==> src/rtl/bus_pkg.sv <==
// Shared constants and types for the serial-bus arbiter: packet layout,
// FSM state encoding, debug view, and a sizing helper.
package bus_pkg;

    localparam int PACKET_BITS = 79;

    // Bit positions inside a captured packet (first received bit lands at MSB).
    localparam int DATA_MSB = 67;
    localparam int DATA_LSB = 4;
    localparam int SRC_MSB  = 77;
    localparam int SRC_LSB  = 74;
    localparam int DST_MSB  = 73;
    localparam int DST_LSB  = 70;

    typedef enum logic [2:0] {
        ST_IDLE      = 3'd0,
        ST_GRANT     = 3'd1,
        ST_SEND      = 3'd2,
        ST_WAIT_RESP = 3'd3,
        ST_RECV      = 3'd4,
        ST_RESULT    = 3'd5
    } state_e;

    typedef struct packed {
        state_e                 state;
        logic [PACKET_BITS-1:0] capture;
    } dbg_t;

    function automatic int max3(input int a, input int b, input int c);
        int m;
        m = (a > b) ? a : b;
        return (m > c) ? m : c;
    endfunction

endpackage

==> src/rtl/rr_pick.sv <==
// Round-robin selector: one-hot pick of the first set request at or above
// ptr_i, wrapping to the lowest set request when nothing lies above it.
module rr_pick #(
    parameter int N  = 4,
    parameter int IW = (N > 1) ? $clog2(N) : 1
) (
    input  logic [N-1:0]  req_i,
    input  logic [IW-1:0] ptr_i,
    output logic [N-1:0]  pick_o,
    output logic          valid_o
);

    logic [N-1:0] hi_mask;
    logic [N-1:0] hi_req;
    logic [N-1:0] src;

    always_comb begin
        hi_mask = ~((N'(1) << ptr_i) - N'(1));
        hi_req  = req_i & hi_mask;
        src     = (hi_req != '0) ? hi_req : req_i;
        // Isolate lowest set bit of the chosen half.
        pick_o  = src & (~src + N'(1));
        valid_o = |req_i;
    end

endmodule

==> src/rtl/bus_arbiter.sv <==
// Arbiter for a shared serial line: grants one node at a time, tracks its
// 79-bit packet, captures the response and retries on NACK or timeout.
module bus_arbiter
    import bus_pkg::*;
#(
    parameter int NUM_NODES     = 4,
    parameter int START_TIMEOUT = 16,
    parameter int RESP_TIMEOUT  = 160,
    parameter int MAX_RETRY     = 2
) (
    input  logic                 clk,
    input  logic                 rst,
    input  logic [NUM_NODES-1:0] req,
    input  logic                 line_in,
    output logic [NUM_NODES-1:0] grant,
    output logic [NUM_NODES-1:0] done,
    output logic [NUM_NODES-1:0] fail,
    output logic                 busy,
    output dbg_t                 dbg
);

    // Handshake: a node raises req and holds it until it sees its done or
    // fail pulse; dropping it before its start bit withdraws the request.

    localparam int IW      = (NUM_NODES > 1) ? $clog2(NUM_NODES) : 1;
    localparam int CNT_MAX = max3(PACKET_BITS, START_TIMEOUT, RESP_TIMEOUT);
    localparam int CW      = $clog2(CNT_MAX + 1);
    localparam int AW      = (MAX_RETRY > 0) ? $clog2(MAX_RETRY + 1) : 1;

    localparam logic [CW-1:0] LAST_BIT   = CW'(PACKET_BITS - 1);
    localparam logic [CW-1:0] START_LAST = CW'(START_TIMEOUT - 1);
    localparam logic [CW-1:0] RESP_LAST  = CW'(RESP_TIMEOUT - 1);
    localparam logic [AW-1:0] RETRY_LIM  = AW'(MAX_RETRY);
    localparam logic [IW-1:0] LAST_NODE  = IW'(NUM_NODES - 1);

    state_e                 state_q, state_d;
    logic [NUM_NODES-1:0]   grant_q, grant_d;
    logic [NUM_NODES-1:0]   done_q, done_d;
    logic [NUM_NODES-1:0]   fail_q, fail_d;
    logic [IW-1:0]          ptr_q, ptr_d;
    logic [IW-1:0]          gidx_q, gidx_d;
    logic [CW-1:0]          cnt_q, cnt_d;
    logic [AW-1:0]          attempt_q, attempt_d;
    logic [PACKET_BITS-1:0] cap_q, cap_d;

    logic [NUM_NODES-1:0]   pick;
    logic                   pick_valid;
    logic [IW-1:0]          pick_idx;
    logic [PACKET_BITS-1:0] cap_shift;
    logic                   attempt_bad;

    rr_pick #(
        .N  (NUM_NODES),
        .IW (IW)
    ) u_rr_pick (
        .req_i   (req),
        .ptr_i   (ptr_q),
        .pick_o  (pick),
        .valid_o (pick_valid)
    );

    always_ff @(posedge clk) begin
        if (rst) begin
            state_q   <= ST_IDLE;
            grant_q   <= '0;
            done_q    <= '0;
            fail_q    <= '0;
            ptr_q     <= '0;
            gidx_q    <= '0;
            cnt_q     <= '0;
            attempt_q <= '0;
            cap_q     <= '1;
        end else begin
            state_q   <= state_d;
            grant_q   <= grant_d;
            done_q    <= done_d;
            fail_q    <= fail_d;
            ptr_q     <= ptr_d;
            gidx_q    <= gidx_d;
            cnt_q     <= cnt_d;
            attempt_q <= attempt_d;
            cap_q     <= cap_d;
        end
    end

    always_comb begin
        state_d     = state_q;
        grant_d     = grant_q;
        done_d      = '0;
        fail_d      = '0;
        ptr_d       = ptr_q;
        gidx_d      = gidx_q;
        cnt_d       = cnt_q;
        attempt_d   = attempt_q;
        cap_d       = cap_q;
        attempt_bad = 1'b0;
        cap_shift   = {cap_q[PACKET_BITS-2:0], line_in};

        pick_idx = '0;
        for (int i = 0; i < NUM_NODES; i++) begin
            if (pick[i]) pick_idx = IW'(i);
        end

        case (state_q)
            ST_IDLE: begin
                if (pick_valid) begin
                    state_d   = ST_GRANT;
                    grant_d   = pick;
                    gidx_d    = pick_idx;
                    cnt_d     = '0;
                    attempt_d = '0;
                end
            end
            ST_GRANT: begin
                if ((req & grant_q) == '0) begin
                    state_d   = ST_IDLE;
                    grant_d   = '0;
                    cnt_d     = '0;
                    attempt_d = '0;
                end else if (!line_in) begin
                    state_d = ST_SEND;
                    cnt_d   = CW'(1);
                end else if (cnt_q == START_LAST) begin
                    attempt_bad = 1'b1;
                end else begin
                    cnt_d = cnt_q + CW'(1);
                end
            end
            ST_SEND: begin
                if (cnt_q == LAST_BIT) begin
                    state_d = ST_WAIT_RESP;
                    cnt_d   = '0;
                end else begin
                    cnt_d = cnt_q + CW'(1);
                end
            end
            ST_WAIT_RESP: begin
                if (!line_in) begin
                    state_d = ST_RECV;
                    cap_d   = cap_shift;
                    cnt_d   = CW'(1);
                end else if (cnt_q == RESP_LAST) begin
                    attempt_bad = 1'b1;
                end else begin
                    cnt_d = cnt_q + CW'(1);
                end
            end
            ST_RECV: begin
                cap_d = cap_shift;
                if (cnt_q == LAST_BIT) begin
                    // Only an all-ones data field is an ACK.
                    if (&cap_shift[DATA_MSB:DATA_LSB]) begin
                        state_d = ST_RESULT;
                        grant_d = '0;
                        done_d  = grant_q;
                    end else begin
                        attempt_bad = 1'b1;
                    end
                end else begin
                    cnt_d = cnt_q + CW'(1);
                end
            end
            ST_RESULT: begin
                state_d   = ST_IDLE;
                ptr_d     = (gidx_q == LAST_NODE) ? '0 : gidx_q + IW'(1);
                attempt_d = '0;
                cnt_d     = '0;
            end
            default: begin
                state_d = ST_IDLE;
                grant_d = '0;
            end
        endcase

        if (attempt_bad) begin
            cnt_d = '0;
            if (attempt_q < RETRY_LIM) begin
                attempt_d = attempt_q + AW'(1);
                state_d   = ST_GRANT;
            end else begin
                state_d = ST_RESULT;
                grant_d = '0;
                fail_d  = grant_q;
            end
        end
    end

    always_comb begin
        busy          = (state_q != ST_IDLE);
        grant         = grant_q;
        done          = done_q;
        fail          = fail_q;
        dbg.state     = state_q;
        dbg.capture   = cap_q;
    end

endmodule

==> config.mk <==
export PLATFORM = asap7
export DESIGN_NAME = bus_arbiter
export DESIGN_NICKNAME = d
export VERILOG_FILES = /design/src/rtl/bus_pkg.sv /design/src/rtl/rr_pick.sv /design/src/rtl/bus_arbiter.sv
export SDC_FILE = /design/constraint.sdc
export NUM_CORES = 1
export LEC_CHECK = 0
export ABC_CLOCK_PERIOD_IN_PS = 440
export BUFFER_PORTS_ARGS = -buffer_cell BUFx4_ASAP7_75t_R
export CELL_PAD_IN_SITES_DETAIL_PLACEMENT = 1
export CELL_PAD_IN_SITES_GLOBAL_PLACEMENT = 1
export CORE_ASPECT_RATIO = 1.25
export CORE_MARGIN = 1
export CORE_UTILIZATION = 49
export CORNER = BC
export CTS_BUF_LIST = BUFx2_ASAP7_75t_R
export DETAILED_ROUTE_END_ITERATION = 7
export PLACE_DENSITY = 0.91
export SYNTH_ARGS = -nofsm -noshare
export SYNTH_HDL_FRONTEND = slang
export SYNTH_SLANG_ARGS = --single-unit
export TNS_END_PERCENT = 100
==> constraint.sdc <==
# times in ps, capacitances in fF
create_clock -name clk -period 440 [get_ports clk]
set_input_delay 0 -clock clk [delete_from_list [all_inputs] [get_ports clk]]
set_output_delay 0 -clock clk [all_outputs]
set_load 3 [all_outputs]
==> asap7_excerpts/config.mk <==
# Excerpt of asap7/config.mk
# A value set with ?= is a default, which the design's own settings replace.
export DONT_USE_CELLS          = *x1p*_ASAP7* *xp*_ASAP7*
export DONT_USE_CELLS          += SDF* ICG*
export PLACE_DENSITY ?= 0.60
export MIN_ROUTING_LAYER       ?= M2
export MIN_CLK_ROUTING_LAYER   ?= M4
export MAX_ROUTING_LAYER       ?= M7
==> asap7_excerpts/tech.lef <==
# Excerpt of asap7/lef/asap7_tech_1x_201209.lef
LAYER M2
  TYPE ROUTING ;
  DIRECTION HORIZONTAL ;
  WIDTH 0.018 ;
  PITCH 0.045 0.036 ;
END M2
LAYER M3
  TYPE ROUTING ;
  DIRECTION VERTICAL ;
  PITCH 0.036 ;
  WIDTH 0.018 ;
END M3
LAYER M4
  TYPE ROUTING ;
  DIRECTION HORIZONTAL ;
  PITCH 0.048 ;
  WIDTH 0.024 ;
END M4
LAYER M5
  TYPE ROUTING ;
  DIRECTION VERTICAL ;
  PITCH 0.048 ;
  WIDTH 0.024 ;
END M5
LAYER M6
  TYPE ROUTING ;
  DIRECTION HORIZONTAL ;
  PITCH 0.064 ;
  WIDTH 0.032 ;
END M6
LAYER M7
  TYPE ROUTING ;
  DIRECTION VERTICAL ;
  PITCH 0.064 ;
  WIDTH 0.032 ;
  TYPE ROUTING ;
  DIRECTION VERTICAL ;
END M7
# Excerpt of asap7/lef/asap7sc7p5t_28_R_1x_220121a.lef
SITE asap7sc7p5t
  CLASS CORE ;
  SIZE 0.054 BY 0.270 ;
END asap7sc7p5t
==> asap7_excerpts/setRC.tcl <==
# Excerpt of asap7/setRC.tcl
# Resistance in kohm and capacitance in fF, per um of wire. Final timing uses extracted values instead.
set_layer_rc -layer M2 -resistance 4.62311E-02 -capacitance 1.84542E-01
set_layer_rc -layer M3 -resistance 3.63251E-02 -capacitance 1.53955E-01
set_layer_rc -layer M4 -resistance 2.03083E-02 -capacitance 1.89434E-01
set_layer_rc -layer M5 -resistance 1.93005E-02 -capacitance 1.71593E-01
set_layer_rc -layer M6 -resistance 1.18619E-02 -capacitance 1.76146E-01
set_layer_rc -layer M7 -resistance 1.25311E-02 -capacitance 1.47030E-01
set_wire_rc -signal -resistance 3.23151E-02 -capacitance 1.73323E-01
set_wire_rc -clock -resistance 5.13971E-02 -capacitance 1.44549E-01
==> asap7_excerpts/cells.lib <==
/* Parts of the Liberty data used for synthesis and timing (excerpt, values as in the source). It
   holds, for a selection of cell families, the type with the most instances after synthesis of run
   1. Some cells of the worst setup path after synthesis of run 1 are included. Delay tables are
   given for some arcs of that path, cut to the rows and columns near its slews and loads. Where
   several tables fit an arc's edges, the slowest sets its delay; tables that set no delay on this
   path are left out. Units and nominal conditions, the same in each file, are given once.
   Everything else is left out. */
/* asap7/lib/NLDM/asap7sc7p5t_AO_RVT_FF_nldm_211120.lib.gz */
library (asap7sc7p5t_AO_RVT_FF_nldm_211120) {
  delay_model : table_lookup;
  capacitive_load_unit (1,ff);
  leakage_power_unit : "1pW";
  time_unit : "1ps";
  voltage_unit : "1V";
  input_threshold_pct_fall : 50;
  input_threshold_pct_rise : 50;
  nom_temperature : 0;
  nom_voltage : 0.77;
  output_threshold_pct_fall : 50;
  output_threshold_pct_rise : 50;
  slew_lower_threshold_pct_fall : 10;
  slew_lower_threshold_pct_rise : 10;
  slew_upper_threshold_pct_fall : 90;
  slew_upper_threshold_pct_rise : 90;
  operating_conditions (PVT_0P77V_0C) {
    process : 1;
    temperature : 0;
    voltage : 0.77;
  }
  cell (AO21x1_ASAP7_75t_R) {
    area : 0.08748;
    leakage_power () {
      value : 82.0151;
    }
    pin (Y) {
      direction : output;
      function : "(A1 * A2) + (B)";
    }
    pin (A1) {
      direction : input;
      capacitance : 0.620008;
    }
    pin (A2) {
      direction : input;
      capacitance : 0.634173;
    }
    pin (B) {
      direction : input;
      capacitance : 0.634463;
    }
  }
}
/* asap7/lib/NLDM/asap7sc7p5t_INVBUF_RVT_FF_nldm_220122.lib.gz */
library (asap7sc7p5t_INVBUF_RVT_FF_nldm_211120) {
  lu_table_template (delay_template_7x7_x1) {
    variable_1 : input_net_transition;
    variable_2 : total_output_net_capacitance;
  }
  cell (BUFx2_ASAP7_75t_R) {
    area : 0.0729;
    leakage_power () {
      value : 86.9786;
    }
    pin (Y) {
      direction : output;
      function : "A";
    }
    pin (A) {
      direction : input;
      capacitance : 0.577042;
    }
  }
  cell (BUFx6f_ASAP7_75t_R) {
    area : 0.1458;
    pin (Y) {
      direction : output;
      function : "A";
      timing () {
        related_pin : "A";
        timing_sense : positive_unate;
        timing_type : combinational;
        cell_fall (delay_template_7x7_x1) {
          index_1 ("10, 20");
          index_2 ("2.88, 5.76, 11.52");
          values ( \
            "13.3651, 14.9841, 17.745", \
            "16.4406, 18.0847, 20.795" \
          );
        }
      }
    }
    pin (A) {
      direction : input;
      capacitance : 1.33316;
    }
  }
  cell (INVx1_ASAP7_75t_R) {
    area : 0.04374;
    leakage_power () {
      value : 32.6162;
    }
    pin (Y) {
      direction : output;
      function : "!A";
    }
    pin (A) {
      direction : input;
      capacitance : 0.683716;
    }
  }
  cell (INVx3_ASAP7_75t_R) {
    area : 0.0729;
    pin (Y) {
      direction : output;
      function : "!A";
      timing () {
        related_pin : "A";
        timing_sense : negative_unate;
        timing_type : combinational;
        cell_fall (delay_template_7x7_x1) {
          index_1 ("20, 40");
          index_2 ("1.44, 2.88, 5.76, 11.52");
          values ( \
            "6.05869, 8.23703, 11.5694, 16.7122", \
            "7.5174, 10.3766, 14.8628, 21.7159" \
          );
        }
      }
    }
    pin (A) {
      direction : input;
      capacitance : 1.95945;
    }
  }
}
/* asap7/lib/NLDM/asap7sc7p5t_OA_RVT_FF_nldm_211120.lib.gz */
library (asap7sc7p5t_OA_RVT_FF_nldm_211120) {
  lu_table_template (delay_template_7x7_x1) {
    variable_1 : input_net_transition;
    variable_2 : total_output_net_capacitance;
  }
  cell (OA211x2_ASAP7_75t_R) {
    area : 0.11664;
    pin (Y) {
      direction : output;
      function : "(A1 * B * C) + (A2 * B * C)";
      timing () {
        related_pin : "C";
        timing_sense : positive_unate;
        timing_type : combinational;
        when : "(A1 * A2 * B)";
        cell_fall (delay_template_7x7_x1) {
          index_1 ("5, 10");
          index_2 ("1.44, 2.88, 5.76");
          values ( \
            "27.1437, 30.0481, 34.6625", \
            "28.6706, 31.5883, 36.2155" \
          );
        }
      }
    }
    pin (A1) {
      direction : input;
      capacitance : 0.541166;
    }
    pin (A2) {
      direction : input;
      capacitance : 0.570419;
    }
    pin (B) {
      direction : input;
      capacitance : 0.437017;
    }
    pin (C) {
      direction : input;
      capacitance : 0.447261;
    }
  }
}
/* asap7/lib/NLDM/asap7sc7p5t_SIMPLE_RVT_FF_nldm_211120.lib.gz */
library (asap7sc7p5t_SIMPLE_RVT_FF_nldm_250407) {
  lu_table_template (delay_template_7x7) {
    variable_1 : input_net_transition;
    variable_2 : total_output_net_capacitance;
  }
  cell (NAND2x1_ASAP7_75t_R) {
    area : 0.08748;
    cell_leakage_power : 73.0228;
    leakage_power () {
      value : 73.0228;
    }
    pin (Y) {
      direction : output;
      function : "(!A) + (!B)";
    }
    pin (A) {
      direction : input;
      capacitance : 1.07898;
    }
    pin (B) {
      direction : input;
      capacitance : 1.08055;
    }
  }
  cell (OR3x1_ASAP7_75t_R) {
    area : 0.08748;
    pin (Y) {
      direction : output;
      function : "(A) + (B) + (C)";
      timing () {
        related_pin : "C";
        timing_sense : positive_unate;
        timing_type : combinational;
        cell_fall (delay_template_7x7) {
          index_1 ("5, 10, 20");
          index_2 ("0.72, 1.44, 2.88");
          values ( \
            "19.7481, 22.3152, 26.5745", \
            "20.6325, 23.1986, 27.4568", \
            "22.3352, 24.8895, 29.1497" \
          );
        }
      }
    }
    pin (A) {
      direction : input;
      capacitance : 0.653695;
    }
    pin (B) {
      direction : input;
      capacitance : 0.613187;
    }
    pin (C) {
      direction : input;
      capacitance : 0.646268;
    }
  }
}
/* asap7/lib/NLDM/asap7sc7p5t_SEQ_RVT_FF_nldm_220123.lib */
library (asap7sc7p5t_SEQ_RVT_FF_nldm_220123) {
  lu_table_template (delay_template_7x7) {
    variable_1 : input_net_transition;
    variable_2 : total_output_net_capacitance;
  }
  cell (DFFHQNx1_ASAP7_75t_R) {
    area : 0.2916;
    leakage_power () {
      value : 150.698;
    }
    pin (QN) {
      direction : output;
      function : "IQN";
      timing () {
        related_pin : "CLK";
        timing_sense : non_unate;
        timing_type : rising_edge;
        cell_rise (delay_template_7x7) {
          index_1 ("5, 10");
          index_2 ("2.88, 5.76");
          values ( \
            "42.5329, 51.6495", \
            "44.0722, 53.2093" \
          );
        }
      }
    }
    pin (CLK) {
      direction : input;
      capacitance : 0.52201;
    }
    pin (D) {
      direction : input;
      capacitance : 0.62135;
    }
    ff (IQN,IQNN) {
      clocked_on : "CLK";
      next_state : "!D";
    }
  }
}
# Use of the excerpt's cells after synthesis of run 1
# synth_cell_usage
cell_type	n	area_um2
NAND2x1	164	14.347
BUFx2	111	8.092
INVx1	110	4.811
DFFHQNx1	108	31.493
AO21x1	89	7.786
OR3x1	17	1.487
OA211x2	10	1.166
BUFx6f	3	0.437
INVx3	2	0.146
other types (25)	130	14.390
total	744	84.156

# Slew, load and delay along the worst setup path after synthesis of run 1
# No wires, ideal clock.
# synth_launch
path_type	register -> register
launch_clk_at_ps	0.0
# synth_arcs
cell_type	arc	edge_in_out	input_transition_ps	fanout	load_fF	arc_delay_ps
DFFHQNx1	CLK->QN	rise->rise	0.0	4	4.50	46.1
INVx3	A->Y	rise->fall	35.0	5	5.46	13.6
OR3x1	C->Y	fall->fall	16.8	1	1.33	24.0
BUFx6f	A->Y	fall->fall	11.9	7	6.53	16.0
OR3x1	C->Y	fall->fall	9.0	2	1.72	23.9
AO21x1	A2->Y	fall->fall	13.9	1	1.33	17.7
BUFx6f	A->Y	fall->fall	10.2	9	7.61	15.9
OA211x2	C->Y	fall->fall	9.9	1	1.33	28.4
BUFx6f	A->Y	fall->fall	11.0	9	5.67	15.2
OA211x2	C->Y	fall->fall	8.3	1	0.62	26.5
# synth_capture
arrival_time_ps	227.3
t_required_ps	429.9
slack_ps	202.6

==> results.json, run 1 <==
{
  "initial_core_util_pct": 50.42,
  "cts.hold.buffers_added": 12,
  "grt_remaining_overflow": 0,
  "critPathCaptureType": "flop",
  "worstSetupPathDepth": 6,
  "synth_nets": 751,
  "clock_sink_count": 108,
  "worst_slack_ps": 124.9,
  "route.detailed.vias_per_inst": 6.638,
  "floorplan.die.width_um": 13.72,
  "clk_latency_ps": 54,
  "hold-worst-slack_ps": 3.913,
  "tritoncts": "done",
  "finalHoldViolCount": 0,
  "cts.path.max_buffers": 2,
  "floorplan.io_pins": 102,
  "ys_async_sr_fraction_pct": 0,
  "cell_internal_pwr_uw": 444.2,
  "cp.required_ps": 483,
  "power.density_cell_area_nw_per_um2": 6861,
  "path_delay_family": "flip-flops",
  "cts-root-buf": "BUFx2_ASAP7_75t_R",
  "hp-class": "in2reg",
  "area_share_of_the_largest_cell_type_after_synthesis_pct": 37.42,
  "pwr-share-seq_pct": 60.5,
  "fillCellCount": 1216,
  "avgRoutedWirePerCell_um": 1.935,
  "synth.yosys.seq_area_share_pct": 37.42,
  "drt-initial-drc-count": 91,
  "wire_length_of_the_first_global_routing_pass_um": 2711,
  "yosys.cell_count.top_type": "NAND2x1_ASAP7_75t_R",
  "yosysWarningCount": 1,
  "power_switching_share_pct": 29.24,
  "avgSynthCellArea_um2": 0.1131,
  "remaining_drc_errors": 0,
  "final_clock_skew_ps": 7.315,
  "track_usage_pct": 8.919,
  "worstPathMaxFanout": 60,
  "cts.reportedPaths.clkPinSlew_ps": 38,
  "setup_viol": 0,
  "comb_power_share_pct": 11.9,
  "p_clk_share_pct": 27.6,
  "numPortBuffers": 101,
  "number_of_global_route_vias_before_repair": 5651,
  "fin_tns_setup_ps": 0,
  "drt_pre_antenna_iters": 4,
  "num-nets-final": 761,
  "cp.buffers_inverters": 2,
  "cts_setup_buffers": 0,
  "worstMarginPinSlew_ps": 176.5,
  "leakagePower_nw": 70.89,
  "critical_path_class": "reg2reg",
  "net-switching-power_uw": 183.6,
  "timing.critical_path.from_type": "flop",
  "dp.final_hpwl_um": 1235,
  "rsz0062_at_grt": "false",
  "slew_headroom_pct": 44.85,
  "cell_by_cell_listing_of_the_critical_path": "INVx1 > OR3x1 > OA21x2 > BUFx6f > NAND2x1 > AO21x1",
  "layout_worst_path_cycle_share_pct": 71.62,
  "cts_resized": 0,
  "critical_path.max_stage_delay_ps": 74,
  "reg2reg_depth": 6,
  "hold-path-cell-count": 5,
  "maximum_number_of_pins_on_one_net_before_global_route_repair": 89,
  "dominantRegCellSynth": "DFFHQNx1_ASAP7_75t_R",
  "rows": 53,
  "max_transition_viols_final": 0,
  "max_freq_mhz": 3173,
  "vdd_drop_max_mv": 1.741,
  "cts_htree_levels": 3,
  "routed_wirelength_um": 1674,
  "cap_violations": 0,
  "final_layout_size_suffix_gt1_share_pct": 23.45,
  "post_synth_inst_count": 744,
  "dpl_worst_slack_ps": 143.9,
  "register_bit_total_from_synthesis": 108,
  "overall_die_height_um": 16.65,
  "worst-endpoint-arrival_ps": 358,
  "cell_with_the_biggest_individual_delay_on_the_critical_path": "DFFHQNx1_ASAP7_75t_R",
  "fin_crit_ps": 315.1,
  "floorplan_core_area_um2": 166.9,
  "floorplan.die_area_um2": 228.5,
  "outcome": "finished, final reports clean",
  "number_of_diodes": 0,
  "gp_congestion": 0.5127,
  "post_synth_most_frequent_cells": "NAND2x1_ASAP7_75t_R, BUFx2_ASAP7_75t_R, INVx1_ASAP7_75t_R",
  "dr_total_vias": 5742,
  "syn_to_final_growth_pct": 8.749,
  "post_synth_instance_area_um2": 84.16,
  "cts_inserted_buffers": 9,
  "netlist.top_cell.by_area": "DFFHQNx1_ASAP7_75t_R",
  "route.antenna.remaining_nets": 0,
  "yosysUniqueCellTypes": 34,
  "synthTopCellsByArea": "DFFHQNx1_ASAP7_75t_R, NAND2x1_ASAP7_75t_R, BUFx2_ASAP7_75t_R, AO21x1_ASAP7_75t_R, INVx1_ASAP7_75t_R"
}
-- flip-flops by register name (all words and copies together), names as in the netlist --
signal	cells
attempt_q	2
ptr_q	2
cap_q	79
state_q	3
fail	4
grant	4
done	4
gidx_q	2
cnt_q	8
-- kinds of logic after synthesis --
kind of cell,Yosys count,share of synthesized area [%]
AO/OA/AOI/OAI,138,16.96
XOR/XNOR,1,0.1906
buffers and inverters,230,16.48
flip-flops,108,37.42
AND/OR/NAND/NOR,267,28.95
-- stage by stage --
stage | instance area [µm²] | power, mW | utilization, % | cells
after floorplan | 84.16 | 0.4559 | - | 744
after global placement | 89.08 | 0.4648 | 53.37 | 836
after detailed placement | 89.08 | 0.4660 | 53.37 | 836
after CTS | 91.45 | 0.6294 | 54.79 | 864
after global routing | 91.52 | 0.6427 | 54.83 | 865
final | 91.52 | 0.6279 | 54.83 | 865
-- path summary, 6_finish.rpt --
check             slack, ps    endpoint        from
hold / removal            4  state_q[0]     line_in
setup reg to reg        125   cap_q[52]  state_q[1]
hold reg to reg          47    grant[0]    grant[0]
setup / recovery        125   cap_q[52]  state_q[1]
-- final cells by class --
type                       count  area (µm²)  area share, %
sequential                   108       31.49          34.41
tap                          106       3.091          3.377
clock buffer                   9      0.6561         0.7169
multi-input combinational    406       38.80          42.39
inverter                     112       4.957          5.417
clock inverter                 7      0.8311         0.9081
timing repair buffer         117       11.69          12.78
-- power by group through the flow --
| stage | sequential [mW] | clock (mW) | combinational (mW) |
|---|---|---|---|
| 2_1_floorplan | 0.391 | 0 | 0.0647 |
| 3_3_place_gp | 0.394 | 0 | 0.0706 |
| 3_5_place_dp | 0.395 | 0 | 0.0715 |
| 4_1_cts | 0.380 | 0.175 | 0.0743 |
| 5_1_grt | 0.381 | 0.184 | 0.0774 |
| 6_report | 0.380 | 0.173 | 0.0746 |
-- placed cells by master (no fill, tap or decap), drive strengths merged --
cell type	n
BUF	126
CKINVDC	1
AOI221	2
AND4	15
AND3	6
OR5	2
NAND2	165
DFFHQN	108
AOI21	9
XOR2	1
AO31	4
OR4	29
AO21	89
OR3	17
OA31	1
OAI22	1
AND5	3
NOR2	13
NOR3	1
AND2	9
OA22	1
OAI21	8
INV	118
NAND3	1
AO22	3
AOI211	1
OR2	6
OA211	10
OA21	9
-- routing by layer --
| metal | up-vias | routed length [µm] | track usage (%) |
|---|---|---|---|
| M3 | 250 | 899 | 19.85 |
| M7 | - | 0 | 0 |
| M4 | 68 | 85 | 1.661 |
| M5 | 0 | 56 | 2.854 |
| M2 | 3108 | 632 | 18.66 |
| M1 | 2316 | - | - |
| M6 | 0 | 0 | 0 |
-- tightest hold or removal path, cell delays in order --
cell and delay, ps:
BUFx2_ASAP7_75t_R 10, BUFx4_ASAP7_75t_R 20, OA211x2_ASAP7_75t_R 18, AOI211x1_ASAP7_75t_R 9, AO31x2_ASAP7_75t_R 14
(Power assumes the default switching activity.)
==> inputs of run 2 (changes only) <==
--- a/config.mk
+++ b/config.mk
@@ -5,17 +5,17 @@
 export SDC_FILE = /design/constraint.sdc
 export NUM_CORES = 1
 export LEC_CHECK = 0
-export ABC_CLOCK_PERIOD_IN_PS = 440
+export ABC_CLOCK_PERIOD_IN_PS = 310
 export BUFFER_PORTS_ARGS = -buffer_cell BUFx4_ASAP7_75t_R
 export CELL_PAD_IN_SITES_DETAIL_PLACEMENT = 1
 export CELL_PAD_IN_SITES_GLOBAL_PLACEMENT = 1
 export CORE_ASPECT_RATIO = 1.25
 export CORE_MARGIN = 1
-export CORE_UTILIZATION = 49
+export CORE_UTILIZATION = 45
 export CORNER = BC
 export CTS_BUF_LIST = BUFx2_ASAP7_75t_R
 export DETAILED_ROUTE_END_ITERATION = 7
-export PLACE_DENSITY = 0.91
+export PLACE_DENSITY = 0.85
 export SYNTH_ARGS = -nofsm -noshare
 export SYNTH_HDL_FRONTEND = slang
 export SYNTH_SLANG_ARGS = --single-unit
==> constraint.sdc (replaced) <==
# times in ps, capacitances in fF
create_clock -name clk -period 310 [get_ports clk]
set_input_delay 0 -clock clk [delete_from_list [all_inputs] [get_ports clk]]
set_output_delay 0 -clock clk [all_outputs]
set_load 3 [all_outputs]
==> run 2 against run 1 <==
Critical path depth did not move. Largest cell class unchanged. Global-route usage down 0.46 points. Die area rose by 7.7%. Largest power group unchanged. Non-clock buffer count grew 8. Count of clock-buffer cells in the layout increased by 1. Clock power grew 39%.
==> results.json, run 2 (synthesized netlist as in run 1, its figures left out) <==
{
  "outcome": "finished, final reports clean",
  "num-nets-final": 769,
  "leakagePower_nw": 71.69,
  "cts_resized": 0,
  "slew_headroom_pct": 50.81,
  "finalHoldViolCount": 0,
  "cts.hold.buffers_added": 17,
  "floorplan_core_area_um2": 184.5,
  "finalPower_uw": 887.7,
  "stdcell_area_um2": 92.13,
  "cts.path.max_buffers": 2,
  "worstPathMaxFanout": 10,
  "drt_pre_antenna_iters": 4,
  "overall_die_height_um": 17.29,
  "max_freq_mhz": 3795,
  "floorplan.die_area_um2": 246.0,
  "cts_htree_levels": 3,
  "number_of_diodes": 0,
  "maximum_number_of_pins_on_one_net_before_global_route_repair": 75,
  "layout_commonest_cell": "NAND2x1_ASAP7_75t_R",
  "power.density_cell_area_nw_per_um2": 9635,
  "grt_remaining_overflow": 0,
  "worstMarginPinSlew_ps": 157.4,
  "route.antenna.remaining_nets": 0,
  "cts-root-buf": "BUFx2_ASAP7_75t_R",
  "p_clk_share_pct": 27.0,
  "cell_internal_pwr_uw": 632.4,
  "dr_wl_m3_um": 907,
  "final_layout_size_suffix_gt1_share_pct": 24.25,
  "cts_setup_buffers": 0,
  "floorplan.io_pins": 102,
  "routed_wirelength_um": 1668,
  "layout_worst_path_cycle_share_pct": 85.00,
  "critPathCaptureType": "flop",
  "initial_core_util_pct": 45.61,
  "worst-endpoint-arrival_ps": 305,
  "route.detailed.vias_per_inst": 6.507,
  "dp.final_hpwl_um": 1237,
  "drt-initial-drc-count": 123,
  "seq_area_um2": 31.49,
  "clock_sink_count": 108,
  "hp-class": "in2reg",
  "rows": 56,
  "placedCellCount": 846,
  "max_transition_viols_final": 0,
  "cts.reportedPaths.clkPinSlew_ps": 38,
  "dr_total_vias": 5720,
  "fillCellCount": 1295,
  "final_cell_count_no_fill": 879,
  "syn_to_final_growth_pct": 9.476,
  "gp_congestion": 0.5268,
  "final_clock_skew_ps": 5.435,
  "largestRegisters": "cap_q (79), cnt_q (8)",
  "avgRoutedWirePerCell_um": 1.898,
  "power_switching_share_pct": 28.75,
  "critical_path_class": "reg2reg",
  "track_usage_pct": 8.462,
  "fin_crit_ps": 263.5,
  "max_flop_register": "cap_q",
  "wl_m4_um": 109,
  "drt-m2-wl_um": 611,
  "number_of_global_route_vias_before_repair": 5773,
  "comb_power_share_pct": 12.4,
  "floorplan.die.width_um": 14.23,
  "cp.required_ps": 352,
  "numPortBuffers": 101,
  "pwr-share-seq_pct": 60.6,
  "wire_length_of_the_first_global_routing_pass_um": 2733,
  "timing.critical_path.from_type": "flop",
  "multiInputGateArea_um2": 38.80,
  "flip_flop_count_of_the_largest_register_after_layout": 79,
  "clk_latency_ps": 53,
  "vdd_drop_max_mv": 2.655,
  "place_area_um2": 89.67,
  "cts_inserted_buffers": 9,
  "cap_violations": 0,
  "rsz0062_at_grt": "false",
  "net-switching-power_uw": 255.2,
  "remaining_drc_errors": 0,
  "tritoncts": "done",
  "setup_viol": 0,
  "layout_common_cells": "NAND2x1_ASAP7_75t_R, INVx1_ASAP7_75t_R, DFFHQNx1_ASAP7_75t_R, BUFx4_ASAP7_75t_R, AO21x1_ASAP7_75t_R",
  "fin_tns_setup_ps": 0
}
==> run 2: changes by cell type in the layout (fill, tap and decap cells not counted) <==
cell,delta
INVx4_ASAP7_75t_R,+1
BUFx3_ASAP7_75t_R,+3
CKINVDCx5p33_ASAP7_75t_R,-1
BUFx6f_ASAP7_75t_R,+1
INVx6_ASAP7_75t_R,-2
BUFx2_ASAP7_75t_R,+5
INVx5_ASAP7_75t_R,+2
INVx3_ASAP7_75t_R,-1
==> run 2: cell type report <==
class,instances,area share (%)
inverters,112,5.381
multi-input cells,406,42.11
clock inverters,6,0.5381
well taps,112,3.545
repair buffers,125,13.45
flip-flops and latches,108,34.18
clock buffers,10,0.7913
==> run 2: worst max-delay path, cell delays in order, from the launching register on <==
cell                  delay [ps]
DFFHQNx1_ASAP7_75t_R          64
INVx3_ASAP7_75t_R             16
OR3x1_ASAP7_75t_R             41
OR3x1_ASAP7_75t_R             46
NAND2x2_ASAP7_75t_R           30
OR4x2_ASAP7_75t_R             26
AND4x1_ASAP7_75t_R            24
==> run 2: per-layer routing <==
layer,global-route usage (%),share of wire (%),vias up
M7,0,0,-
M6,0,0,0
M5,2.140,2.4,0
M4,2.127,6.5,64
M3,19.01,54,247
M2,17.45,37,3077
M1,-,-,2332
==> run 2: power by group through the flow <==
| stage | Sequential, mW | Combinational [mW] | Clock, mW |
|---|---|---|---|
| floorplan | 0.555 | 0.0918 | 0 |
| global placement | 0.558 | 0.103 | 0 |
| detailed placement | 0.558 | 0.104 | 0 |
| CTS | 0.538 | 0.110 | 0.244 |
| global route | 0.539 | 0.115 | 0.258 |
| finish | 0.538 | 0.110 | 0.240 |
==> run 2: through the flow <==
| step | setup slack (ps) | hold slack [ps] | util (%) |
|---|---|---|---|
| CTS | 49.36 | 1.184 | 49.93 |
| floorplan | 72.62 | 14.43 | - |
| detailed placement | 54.89 | 24.99 | 48.59 |
| global route | 39.81 | 0.1624 | 49.93 |
| global placement | 60.52 | 24.79 | 48.59 |
| finish | 46.51 | 3.573 | 49.93 |
==> run 2: final timing paths <==
check	cells past startpoint	slack, ps	endpoint	start
min	5	4	state_q[0]	line_in
max reg2reg	6	47	cnt_q[6]	state_q[0]
min reg2reg	2	47	grant[3]	grant[3]
max	6	47	cnt_q[6]	state_q[0]
==> inputs of run 3 (changes only) <==
--- a/config.mk
+++ b/config.mk
@@ -5,7 +5,7 @@
 export SDC_FILE = /design/constraint.sdc
 export NUM_CORES = 1
 export LEC_CHECK = 0
-export ABC_CLOCK_PERIOD_IN_PS = 310
+export ABC_CLOCK_PERIOD_IN_PS = 270
 export BUFFER_PORTS_ARGS = -buffer_cell BUFx4_ASAP7_75t_R
 export CELL_PAD_IN_SITES_DETAIL_PLACEMENT = 1
 export CELL_PAD_IN_SITES_GLOBAL_PLACEMENT = 1
==> constraint.sdc (replaced) <==
# times in ps, capacitances in fF
create_clock -name clk -period 270 [get_ports clk]
set_input_delay 0 -clock clk [delete_from_list [all_inputs] [get_ports clk]]
set_output_delay 0 -clock clk [all_outputs]
set_load 3 [all_outputs]
==> run 3 against run 2 <==
Total power grew 18%. Die area is the same. Non-clock buffer count increased by 6. Fmax up 11%. Combinational power increased by 17%. Global-route usage rose by 0.16 points. Via count up 0.31%. Hold slack improved by 2.8 ps. Clock power is 24% higher. Count of clock-buffer cells in the layout is 1 lower. Register-to-register slack got worse by 15 ps. Final area up 1.4%. Critical path type unchanged. Largest cell class unchanged. Highest routed layer unchanged.
==> results.json, run 3 (synthesized netlist as in run 1, its figures left out) <==
{
  "flip_flop_count_of_the_largest_register_after_layout": 79,
  "num-nets-final": 775,
  "overall_die_height_um": 17.29,
  "track_usage_pct": 8.627,
  "placedCellCount": 851,
  "dr_wl_m3_um": 918,
  "cell_with_the_biggest_individual_delay_on_the_critical_path": "DFFHQNx1_ASAP7_75t_R",
  "critPathCaptureType": "flop",
  "critical_path_class": "reg2reg",
  "timing.critical_path.from_type": "flop",
  "number_of_diodes": 0,
  "initial_core_util_pct": 45.61,
  "hp-class": "in2reg",
  "cts_setup_buffers": 0,
  "cts-root-buf": "BUFx2_ASAP7_75t_R",
  "numPortBuffers": 101,
  "route.detailed.vias_per_inst": 6.484,
  "clk_latency_ps": 55,
  "max_transition_viols_final": 0,
  "number_of_global_route_vias_before_repair": 5824,
  "fin_tns_setup_ps": 0,
  "cts.reportedPaths.clkPinSlew_ps": 39,
  "worst-endpoint-arrival_ps": 281,
  "remaining_drc_errors": 0,
  "critical_path.max_stage_delay_ps": 65,
  "grt_remaining_overflow": 0,
  "final_layout_size_suffix_gt1_share_pct": 24.84,
  "wl_m4_um": 94,
  "fin_crit_ps": 238.2,
  "drt-m2-wl_um": 648,
  "floorplan_core_area_um2": 184.5,
  "cts_htree_levels": 3,
  "worst_slack_ps": 31.82,
  "layout_commonest_cell": "NAND2x1_ASAP7_75t_R",
  "gp_congestion": 0.5280,
  "layout_common_cells": "NAND2x1_ASAP7_75t_R, INVx1_ASAP7_75t_R, DFFHQNx1_ASAP7_75t_R, BUFx4_ASAP7_75t_R, AO21x1_ASAP7_75t_R",
  "final_cell_count_no_fill": 885,
  "leakagePower_nw": 72.71,
  "cts.hold.buffers_added": 17,
  "avgRoutedWirePerCell_um": 1.934,
  "drt_pre_antenna_iters": 3,
  "routed_wirelength_um": 1712,
  "layout_worst_path_cycle_share_pct": 88.21,
  "wire_length_of_the_first_global_routing_pass_um": 2759,
  "rows": 56,
  "max_freq_mhz": 4199,
  "maximum_number_of_pins_on_one_net_before_global_route_repair": 67,
  "worstPathMaxFanout": 9,
  "floorplan.die.width_um": 14.23,
  "cap_violations": 0,
  "clock_sink_count": 108,
  "final_clock_skew_ps": 6.346,
  "largestRegisters": "cap_q (79), cnt_q (8)",
  "rsz0062_at_grt": "false",
  "fillCellCount": 1301,
  "cell_by_cell_listing_of_the_critical_path": "NAND3x1 > OR2x2 > OA21x2 > AND5x1 > AO21x1 > AND4x1",
  "route.antenna.remaining_nets": 0,
  "dpl_worst_slack_ps": 36.96,
  "floorplan.io_pins": 102,
  "max_flop_register": "cap_q",
  "cts.path.max_buffers": 2,
  "worstMarginPinSlew_ps": 155.1,
  "finalHoldViolCount": 0,
  "slew_headroom_pct": 51.52,
  "outcome": "finished, final reports clean",
  "route.top_layer_used": "M5",
  "vdd_drop_max_mv": 4.629,
  "floorplan.die_area_um2": 246.0,
  "setup_viol": 0,
  "dr_total_vias": 5738,
  "syn_to_final_growth_pct": 10.97,
  "tritoncts": "done",
  "drt-initial-drc-count": 146,
  "cts_inserted_buffers": 9,
  "cp.required_ps": 313,
  "cts_resized": 0,
  "dp.final_hpwl_um": 1268,
  "power.density_cell_area_nw_per_um2": 11180
}
[run 3: area by class of cell]
cell class | count | area (µm²) | area share [%]
clock inverters | 7 | 1.312 | 1.405
repair buffers | 131 | 12.90 | 13.82
flip-flops and latches | 108 | 31.49 | 33.72
clock buffers | 9 | 0.6561 | 0.7026
well taps | 112 | 3.266 | 3.497
inverters | 112 | 4.957 | 5.308
multi-input cells | 406 | 38.80 | 41.55
[run 3: final timing paths]
kind	slack [ps]	start	endpoint	depth (start not counted)
min reg2reg	48	grant[1]	grant[1]	2
min	6	req[0]	grant[0]	6
max reg2reg	32	state_q[2]	cnt_q[3]	6
max	32	state_q[2]	cnt_q[3]	6
[run 3: through the flow]
step           utilization, %  hold slack, ps  area, µm²  power [mW]
2_1_floorplan               -           14.43      84.16      0.7429
3_3_place_gp            48.83           29.98      90.10      0.7604
3_5_place_dp            48.83           30.22      90.10      0.7620
4_1_cts                 50.57          0.3484      93.31       1.047
5_1_grt                 50.61           2.090      93.38       1.072
6_report                50.61           6.397      93.38       1.044
[run 3: worst max-delay path: cells and delay by family, from the launching register on]
family,cells,cell delay [ps]
simple gates,4,121
flops,1,65
compound gates,2,39
[run 3: per-layer routing]
layer  global-route usage (%)  vias to the layer above
M2                      17.95                     3099
M6                          0                        0
M5                      2.853                        0
M4                      1.946                       66
M1                          -                     2344
M3                      18.93                      229
M7                          0                        -
[run 3: power breakdown]
part           internal [mW]  switching (mW)  total, mW
logic                 0.0531          0.0755      0.129
clock network         0.0700           0.227      0.297
registers              0.610         0.00860      0.618
total                  0.733           0.311       1.04
